<file path="src/rtl/lcrc_32_stream.sv">
// rtl/lcrc_32_stream.sv - multi-byte-per-beat LCRC-32 generate/check engine with valid/ready stream and result handshake
// Optional LCRC_STATS_EN adds saturating good/bad check-frame counters.
module lcrc_32_stream #(
    parameter int BYTES = 4,
    parameter int LEN_W = 13,
    localparam int NB_W = $clog2(BYTES) + 1
) (
    input  logic               clk,
    input  logic               reset_n,
    input  logic               mode,
    input  logic               s_valid,
    output logic               s_ready,
    input  logic [8*BYTES-1:0] s_data,
    input  logic               s_last,
    input  logic [NB_W-1:0]    s_nbytes,
    output logic               crc_valid,
    input  logic               crc_ready,
    output logic [31:0]        crc_out,
    output logic               crc_ok,
    output logic [LEN_W-1:0]   crc_len,
    output logic               len_err
`ifdef LCRC_STATS_EN
    ,
    output logic [15:0]        good_cnt,
    output logic [15:0]        bad_cnt
`endif
);

    localparam logic [31:0] POLY    = 32'hEDB88320;
    localparam logic [31:0] RESIDUE = 32'hDEBB20E3;
    localparam int          SW      = LEN_W + 1;
    localparam logic [SW-1:0] LEN_MAX = {1'b0, {LEN_W{1'b1}}};

    typedef enum logic [1:0] {S_IDLE, S_RUN, S_DONE} state_t;

    state_t            state_q, state_d;
    logic [31:0]       crc_q, crc_d;
    logic [LEN_W-1:0]  len_q, len_d;
    logic              err_q, err_d;
    logic              mode_q, mode_d;

    logic [NB_W-1:0]   nb_eff;
    logic [31:0]       beat_crc;
    logic [LEN_W-1:0]  base_len;
    logic [SW-1:0]     len_sum;
    logic              len_ovf;
    logic [LEN_W-1:0]  len_next;
    logic              accept;
    logic              result_acc;

    function automatic logic [31:0] crc_byte(input logic [31:0] c_in, input logic [7:0] d);
        logic [31:0] c;
        c = c_in ^ {24'h0, d};
        for (int k = 0; k < 8; k++) begin
            c = c[0] ? ((c >> 1) ^ POLY) : (c >> 1);
        end
        return c;
    endfunction

    assign s_ready    = reset_n && (state_q != S_DONE);
    assign accept     = s_valid && s_ready;
    assign crc_valid  = (state_q == S_DONE);
    assign result_acc = crc_valid && crc_ready;
    assign crc_out    = ~crc_q;
    assign crc_ok     = mode_q && (crc_q == RESIDUE);
    assign crc_len    = len_q;
    assign len_err    = err_q;

    // Only a last beat may be short; a zero count is promoted to one byte.
    always_comb begin
        nb_eff = NB_W'(BYTES);
        if (s_last) begin
            if (s_nbytes == '0) begin
                nb_eff = NB_W'(1);
            end else if (s_nbytes < NB_W'(BYTES)) begin
                nb_eff = s_nbytes;
            end
        end
    end

    always_comb begin
        beat_crc = (state_q == S_IDLE) ? 32'hFFFF_FFFF : crc_q;
        for (int i = 0; i < BYTES; i++) begin
            if (i < int'(nb_eff)) begin
                beat_crc = crc_byte(beat_crc, s_data[8*i +: 8]);
            end
        end
    end

    assign base_len = (state_q == S_IDLE) ? '0 : len_q;
    assign len_sum  = {1'b0, base_len} + SW'(nb_eff);
    assign len_ovf  = (len_sum > LEN_MAX);
    assign len_next = len_ovf ? {LEN_W{1'b1}} : len_sum[LEN_W-1:0];

    always_comb begin
        state_d = state_q;
        crc_d   = crc_q;
        len_d   = len_q;
        err_d   = err_q;
        mode_d  = mode_q;
        case (state_q)
            S_IDLE, S_RUN: begin
                if (accept) begin
                    crc_d   = beat_crc;
                    len_d   = len_next;
                    err_d   = ((state_q == S_IDLE) ? 1'b0 : err_q) | len_ovf;
                    if (state_q == S_IDLE) begin
                        mode_d = mode;
                    end
                    state_d = s_last ? S_DONE : S_RUN;
                end
            end
            S_DONE: begin
                if (crc_ready) begin
                    err_d   = 1'b0;
                    state_d = S_IDLE;
                end
            end
            default: state_d = S_IDLE;
        endcase
    end

    always_ff @(posedge clk or negedge reset_n) begin
        if (!reset_n) begin
            state_q <= S_IDLE;
            crc_q   <= 32'hFFFF_FFFF;
            len_q   <= '0;
            err_q   <= 1'b0;
            mode_q  <= 1'b0;
        end else begin
            state_q <= state_d;
            crc_q   <= crc_d;
            len_q   <= len_d;
            err_q   <= err_d;
            mode_q  <= mode_d;
        end
    end

`ifdef LCRC_STATS_EN
    logic [15:0] good_q, bad_q;

    always_ff @(posedge clk or negedge reset_n) begin
        if (!reset_n) begin
            good_q <= '0;
            bad_q  <= '0;
        end else if (result_acc && mode_q) begin
            if (crc_ok) begin
                if (good_q != 16'hFFFF) good_q <= good_q + 16'd1;
            end else begin
                if (bad_q != 16'hFFFF) bad_q <= bad_q + 16'd1;
            end
        end
    end

    assign good_cnt = good_q;
    assign bad_cnt  = bad_q;
`else
    logic unused_acc;
    assign unused_acc = result_acc;
`endif

endmodule

</file>
<file path="config.mk">
export PLATFORM = ihp-sg13g2
export DESIGN_NAME = lcrc_32_stream
export DESIGN_NICKNAME = d
export VERILOG_FILES = /design/src/rtl/lcrc_32_stream.sv
export SDC_FILE = /design/constraint.sdc
export NUM_CORES = 1
export LEC_CHECK = 0
export ABC_AREA = 1
export BUFFER_PORTS_ARGS = -buffer_cell sg13g2_buf_4
export CAP_MARGIN = 10
export CORE_ASPECT_RATIO = 1.75
export CORE_MARGIN = 24
export CORE_UTILIZATION = 45
export CTS_CLUSTER_DIAMETER = 60
export CTS_CLUSTER_SIZE = 4
export DETAILED_ROUTE_END_ITERATION = 8
export MAX_ROUTING_LAYER = Metal4
export PLACE_DENSITY = 0.63
export REMOVE_ABC_BUFFERS = 1
export SETUP_SLACK_MARGIN = 0.3
export SKIP_CTS_REPAIR_TIMING = 1
export SYNTH_ARGS = -nofsm -noshare
export SYNTH_HDL_FRONTEND = slang
export SYNTH_SLANG_ARGS = --single-unit
export TNS_END_PERCENT = 30
</file>
<file path="constraint.sdc">
create_clock -name clk -period 3.2 [get_ports clk]
set_input_delay 0.16 -clock clk [delete_from_list [all_inputs] [get_ports clk]]
set_output_delay 0.16 -clock clk [all_outputs]
set_load 0.02 [all_outputs]
</file>
==> summary.md, run 1 <==
| Metric | Value |
|---|---|
| Setup Crit Path Kind | reg -> reg |
| Share of cells above drive strength 1 | 17.6% |
| Run status | complete, but fails checks |
| H-Tree Depth | 3 |
| Fin crit period | 3.40 ns |
| Top area cells in the synthesized netlist | xnor2_1, dfrbpq_1, nand2_1, nand3_1, o21ai_1 |
| CP dominant cell by count | nand3_1 |
| N_diodes | 0 |
| Actual slew at the worst max-slew pin | 0.307 ns |
| DR vias | 9196 |
| Number of nets with antenna violations after routing | 0 |
| Number of distinct library cells after synthesis | 29 |
| Number of max-cap violations | 0 |
| Placed insts | 1544 |
| GP Congestion | 0.661 |
| Clk slew on worst S/H paths | 0.03 ns |
| Routed WL | 39.9 mm |
| Max incr delay on CP | 0.22 ns |
| Clk buf depth | 2 |
| Synth warnings | 1 |
| Die height | 270 um |
| Cell Area, Synth | 12600 um2 |
| Detail Route Metal4 WL | 4.52 mm |
| # setup viols final | 29 |
| GRT overflow | 0 |
| CTS Buf Count | 9 |
| TritonCTS clock tree | built |
| Internal reg-to-reg setup slack | -0.20 ns |
| Clock latency on the worst-skew pair | 0.18 ns |
| Routed wl Metal3 | 14.1 mm |
| CP arrival | 3.44 ns |
| Initial antenna violation count | 0 |
| Dpl hpwl | 34.8 mm |
| Pin count of the biggest net entering global routing | 9 |
| Filler cells | 1650 |
| Worst Path Required | 3.24 ns |
| Slowest CP cell | o21ai_1 |
| Clock sink total | 49 |
| Mapped Cells | 1154 |
| Synth Area per Inst | 10.9 um2 |
| Vias in the first global route | 8469 |
| PortBufs | 89 |
| Final Core Density | 63.6% |
| Slew margin rel. | 87.7% |
| Max-fanout violation count | 0 |
| Tap Cells | 0 |
| Synth Register Bits | 49 |
| Final hold viol count | 0 |
| Worst Clk Skew | 0.00453 ns |
| Die area | 47100 um2 |
| Fin cells | 1606 |
| Fmax | 0.294 GHz |
| Placeable Area | 27200 um2 |
| Synth top area share | 21.8% |
| CP Max Fanout | 5 |
| FP Rows | 57 |
| Hold/Removal Path Class | in -> reg |
| First-pass GRT wire length | 57.7 mm |
| Crit path launch type | flip-flop |
| Detailed Route Iter0 Violations | 685 |
| Final Cycle Share | 106% |
| Fin. max-slew vios | 0 |
| Area grow syn2layout | 36.9% |
| Seq/Total Area, Yosys | 19.0% |
| CTS Root Cell | buf_8 |
| TritonRoute pass-1 iters | 4 |
| Residual DRC | 0 |
| WL/cell | 24.8 um |
| RSZ-0062 raised after global routing | true |
| Via/cell ratio | 5.73 |
| Gr usage total | 15.2% |
| Wire length on Metal2 | 21.3 mm |
| Number of placed I/O pins | 90 |
| Initial core utilization | 46.5% |
| Synth area leader | xnor2_1 |
| CP Capture Type | flip-flop |
| Failing checks | negative setup slack |
| Die W | 175 um |
| Dpl ws | -0.322 ns |
| Nets | 1642 |
| Worst setup margin | -0.198 ns |
==> placed cells by master, fill, tap and decap left out, types with 4 or more instances in the layout <==
master    netlist  layout
a21o_1          6       6
nor4_1          4       4
nand4_1         4       4
buf_2           1      58
nor2b_1        11       9
xnor2_1       190     190
nor3_1          5       5
nand3_1       125     125
a22oi_1        14      14
nor2_1         70      63
buf_8           1      17
buf_4           1     100
o21ai_1        79      79
nand2_2        16      88
nand2_1       308     236
inv_1         110     116
a21oi_1        55      53
xor2_1         29      29
buf_1          32     305
dfrbpq_1       49      49
nor2_2          4      11
nand2b_1       24      24
==> kinds of logic after synthesis <==
family                    synth area share (%)
and+or+nand+nor                           36.6
buffers and inverters                     7.12
xor gates and xnor gates                  25.2
DFF                                       19.0
muxes                                    0.431
AOI/OAI and AO/OA                         11.7
==> path summary, 6_finish.rpt <==
check / start / endpoint / cells past startpoint
worst max-delay path: state_q[0] / crc_q[9] / 29
worst min-delay path: mode / mode_q / 2
worst max register to register: state_q[0] / crc_q[9] / 29
worst min register to register: mode_q / mode_q / 1
max in group asynchronous: reset_n / crc_q[25] / 4
min in group asynchronous: reset_n / crc_len[8] / 1
==> metrics by stage <==
step,area [um2],TNS (ns),hold WS [ns]
5_1_grt,17300,-12.29,0.169
3_5_place_dp,16200,-6.76,0.309
6_report,17300,-3.61,0.176
2_1_floorplan,12400,-58.59,0.257
4_1_cts,16500,-7.43,0.164
3_3_place_gp,16200,-6.12,0.304
==> critical path, delay by kind of cell, from the launching register on <==
kind                   cells  cell delay, ns
AO/OA/AOI/OAI              2            0.27
XOR/XNOR                   5            0.61
AND/OR/NAND/NOR           15            1.46
flip-flops                 1            0.18
buffers and inverters      7            0.75
==> routing by layer <==
layer,up-vias,part of all wire (%),GRT usage (%)
Metal2,4143,53,30.2
Metal4,0,11,1.96
Metal3,444,35,13.8
Metal5,-,0,-
Metal1,4609,-,-
==> cells in the mapped netlist, drive strengths merged <==
library cell,number
nor2b,11
nor3,5
or2,2
nand3,125
nor2,74
o21ai,79
nand2,324
inv,113
mux2,3
nand3b,3
a21o,6
dfrbpq,49
nor4,4
nand2b,24
nand4,4
and2,3
a21oi,56
a22oi,14
a221oi,1
buf,35
xnor2,190
xor2,29
==> cell type report <==
class                      count  area, um2  share of cell area (%)
clock buffer                   9        212                    1.23
timing repair buffer         471       4380                    25.3
sequential                    49       2400                    13.9
multi-input combinational    957       9640                    55.7
clock inverter                 7       38.1                   0.220
inverter                     113        626                    3.62
==> state kept, by name, summed over array words and instances, names as in the netlist <==
| register | cells |
|---|---|
| crc_len | 13 |
| len_err | 1 |
| mode_q | 1 |
| crc_q | 32 |
| state_q | 2 |
Power of run 1 is left out: the tool's default activity adds up to more than one toggle a clock period on the data nets, which glitch-free logic cannot reach.
==> run 2, diff against run 1 <==
--- a/config.mk
+++ b/config.mk
@@ -8,7 +8,7 @@
 export ABC_AREA = 1
 export BUFFER_PORTS_ARGS = -buffer_cell sg13g2_buf_4
 export CAP_MARGIN = 10
-export CORE_ASPECT_RATIO = 1.75
+export CORE_ASPECT_RATIO = 0.6
 export CORE_MARGIN = 24
 export CORE_UTILIZATION = 45
 export CTS_CLUSTER_DIAMETER = 60
==> run 2 against run 1 <==
Compared with the run above:
- the flow still finishes with violations (negative setup slack)
- worst hold slack better by 0.0094 ns
- global-route usage is 0.46 points higher
- via count is 1.3% lower
- design area is 4.2% higher
- sequential cell count stayed put
- routed wire length is 5.7% higher
- register-to-register slack worse by 0.10 ns
- die area is 0.23% lower
- clock skew is 0.0019 ns lower
- critical path depth is 2 higher
- cell count is 3.9% higher
- critical endpoint is now crc_q[8]
- largest cell class unchanged
- highest routed layer unchanged
==> summary.md, run 2 (synthesized netlist as in run 1, its figures left out) <==
| Metric | Value |
|---|---|
| Run status | complete, but fails checks |
| Failing checks | negative setup slack |
| Nets | 1705 |
| Top reg by flops | crc_q |
| Max-fanout violation count | 0 |
| Die W | 264 um |
| Commonest non-fill, non-tap cells in the layout | buf_1, nand2_1, xnor2_1, nand2_2, nand3_1 |
| Final hold viol count | 0 |
| Slew margin rel. | 87.0% |
| Clk slew on worst S/H paths | 0.03 ns |
| Slowest CP cell | xor2_1 |
| PortBufs | 89 |
| FP Rows | 33 |
| Internal reg-to-reg setup slack | -0.30 ns |
| CTS Root Cell | buf_8 |
| First-pass GRT wire length | 60.5 mm |
| CP Capture Type | flip-flop |
| CTS Buf Count | 9 |
| Routed WL | 42.2 mm |
| Metal2 usage | 22.5% |
| Fin. max-slew vios | 0 |
| GRT overflow | 0 |
| GP Congestion | 0.662 |
| Die height | 178 um |
| RSZ-0062 raised after global routing | true |
| Clock latency on the worst-skew pair | 0.18 ns |
| Initial core utilization | 46.9% |
| H-Tree Depth | 3 |
| Tap Cells | 0 |
| Reg2reg path depth | 31 |
| CP arrival | 3.56 ns |
| Dpl ws | -0.558 ns |
| Number of placed I/O pins | 90 |
| CP dominant cell by count | nand2_2 |
| Detailed Route Iter0 Violations | 590 |
| Area grow syn2layout | 42.7% |
| Commonest non-fill, non-tap cell in the layout | buf_1 |
| Final Cycle Share | 109% |
| Via/cell ratio | 5.44 |
| TritonRoute pass-1 iters | 4 |
| Vias in the first global route | 9080 |
| Die area | 47000 um2 |
| Pin count of the biggest net entering global routing | 9 |
| Dpl hpwl | 35.6 mm |
| FF-to-FF End | crc_q[8] |
| Hold/Removal Path Class | in -> async |
| Max incr delay on CP | 0.29 ns |
| Max FFs per register | 32 |
| Number of max-cap violations | 0 |
| Placeable Area | 26900 um2 |
| Worst Clk Skew | 0.00260 ns |
| Crit path launch type | flip-flop |
| Share of cells above drive strength 1 | 20.0% |
| DR vias | 9078 |
| Clock sink total | 49 |
| # setup viols final | 32 |
| Setup Crit Path Kind | reg -> reg |
| Grt peak-use layer | Metal3 |
| WL/cell | 25.3 um |
| Fmax | 0.286 GHz |
| Worst setup margin | -0.301 ns |
| N_diodes | 0 |
| Metal3 Usage GRT | 22.5% |
| Gr usage total | 15.6% |
| Worst Path Required | 3.26 ns |
| Metal4 Usage GRT | 0% |
| Fin crit period | 3.50 ns |
| Launching point of the worst reg2reg path | state_q[0] |
| Actual slew at the worst max-slew pin | 0.326 ns |
| Number of nets with antenna violations after routing | 0 |
| Initial antenna violation count | 0 |
| Clk buf depth | 2 |
| TritonCTS clock tree | built |
| Residual DRC | 0 |
| CP Max Fanout | 5 |
## run 2: cell count changes in the layout (fill, tap and decap cells not counted), moves of 2 or more
cell,delta
buf_2,-6
dfrbpq_2,+2
a21oi_1,-3
buf_1,+62
nand2_2,+42
dfrbpq_1,-2
nor2_2,+2
a21oi_2,+3
buf_8,+5
buf_4,+2
nor2_1,-2
nand2_1,-42
## run 2: metal layers
metal / part of all wire, % / wire [um] / vias to the layer above
Metal1: - / - / 4740
Metal3: 53 / 22400 / 221
Metal4: 2.7 / 1120 / 0
Metal5: 0 / 0 / -
Metal2: 44 / 18700 / 4117
## run 2: layout make-up
type / instances / area, um2
clock buffers: 9 / 212
clock inverters: 7 / 38.1
multi-input cells: 957 / 9820
repair buffers: 534 / 4920
fillers: 1507 / 8920
inverters: 113 / 631
flip-flops and latches: 49 / 2400
## run 2: worst max-delay path, delay by kind of cell (launching register included)
family	cells	cell delay (ns)
compound gates	1	0.15
xor+xnor	5	0.89
buf+inv	7	0.80
flops	1	0.18
simple gates	18	1.35
## run 2: worst max path at each step
stage | from | endpoint | slack, ns | depth (start not counted)
2_1_floorplan | s_last | crc_q[18] | -2.01 | 19
3_3_place_gp | state_q[1] | crc_q[30] | -0.44 | 31
3_5_place_dp | state_q[1] | crc_q[30] | -0.56 | 33
4_1_cts | state_q[1] | crc_q[30] | -0.58 | 34
5_1_grt | state_q[0] | crc_q[19] | -0.51 | 39
6_report | state_q[0] | crc_q[8] | -0.30 | 31
## run 2: per-stage QoR
step	instances	setup TNS [ns]	util [%]	area, um2	hold slack (ns)
global placement	1562	-6.44	60.8	16400	0.309
floorplan	1119	-58.59	-	12400	0.257
finish	1669	-6.65	66.9	18000	0.185
detailed placement	1562	-9.58	60.8	16400	0.305
global route	1669	-13.70	66.9	18000	0.168
CTS	1578	-10.58	61.7	16600	0.171
Power of run 2 is left out for the same reason.
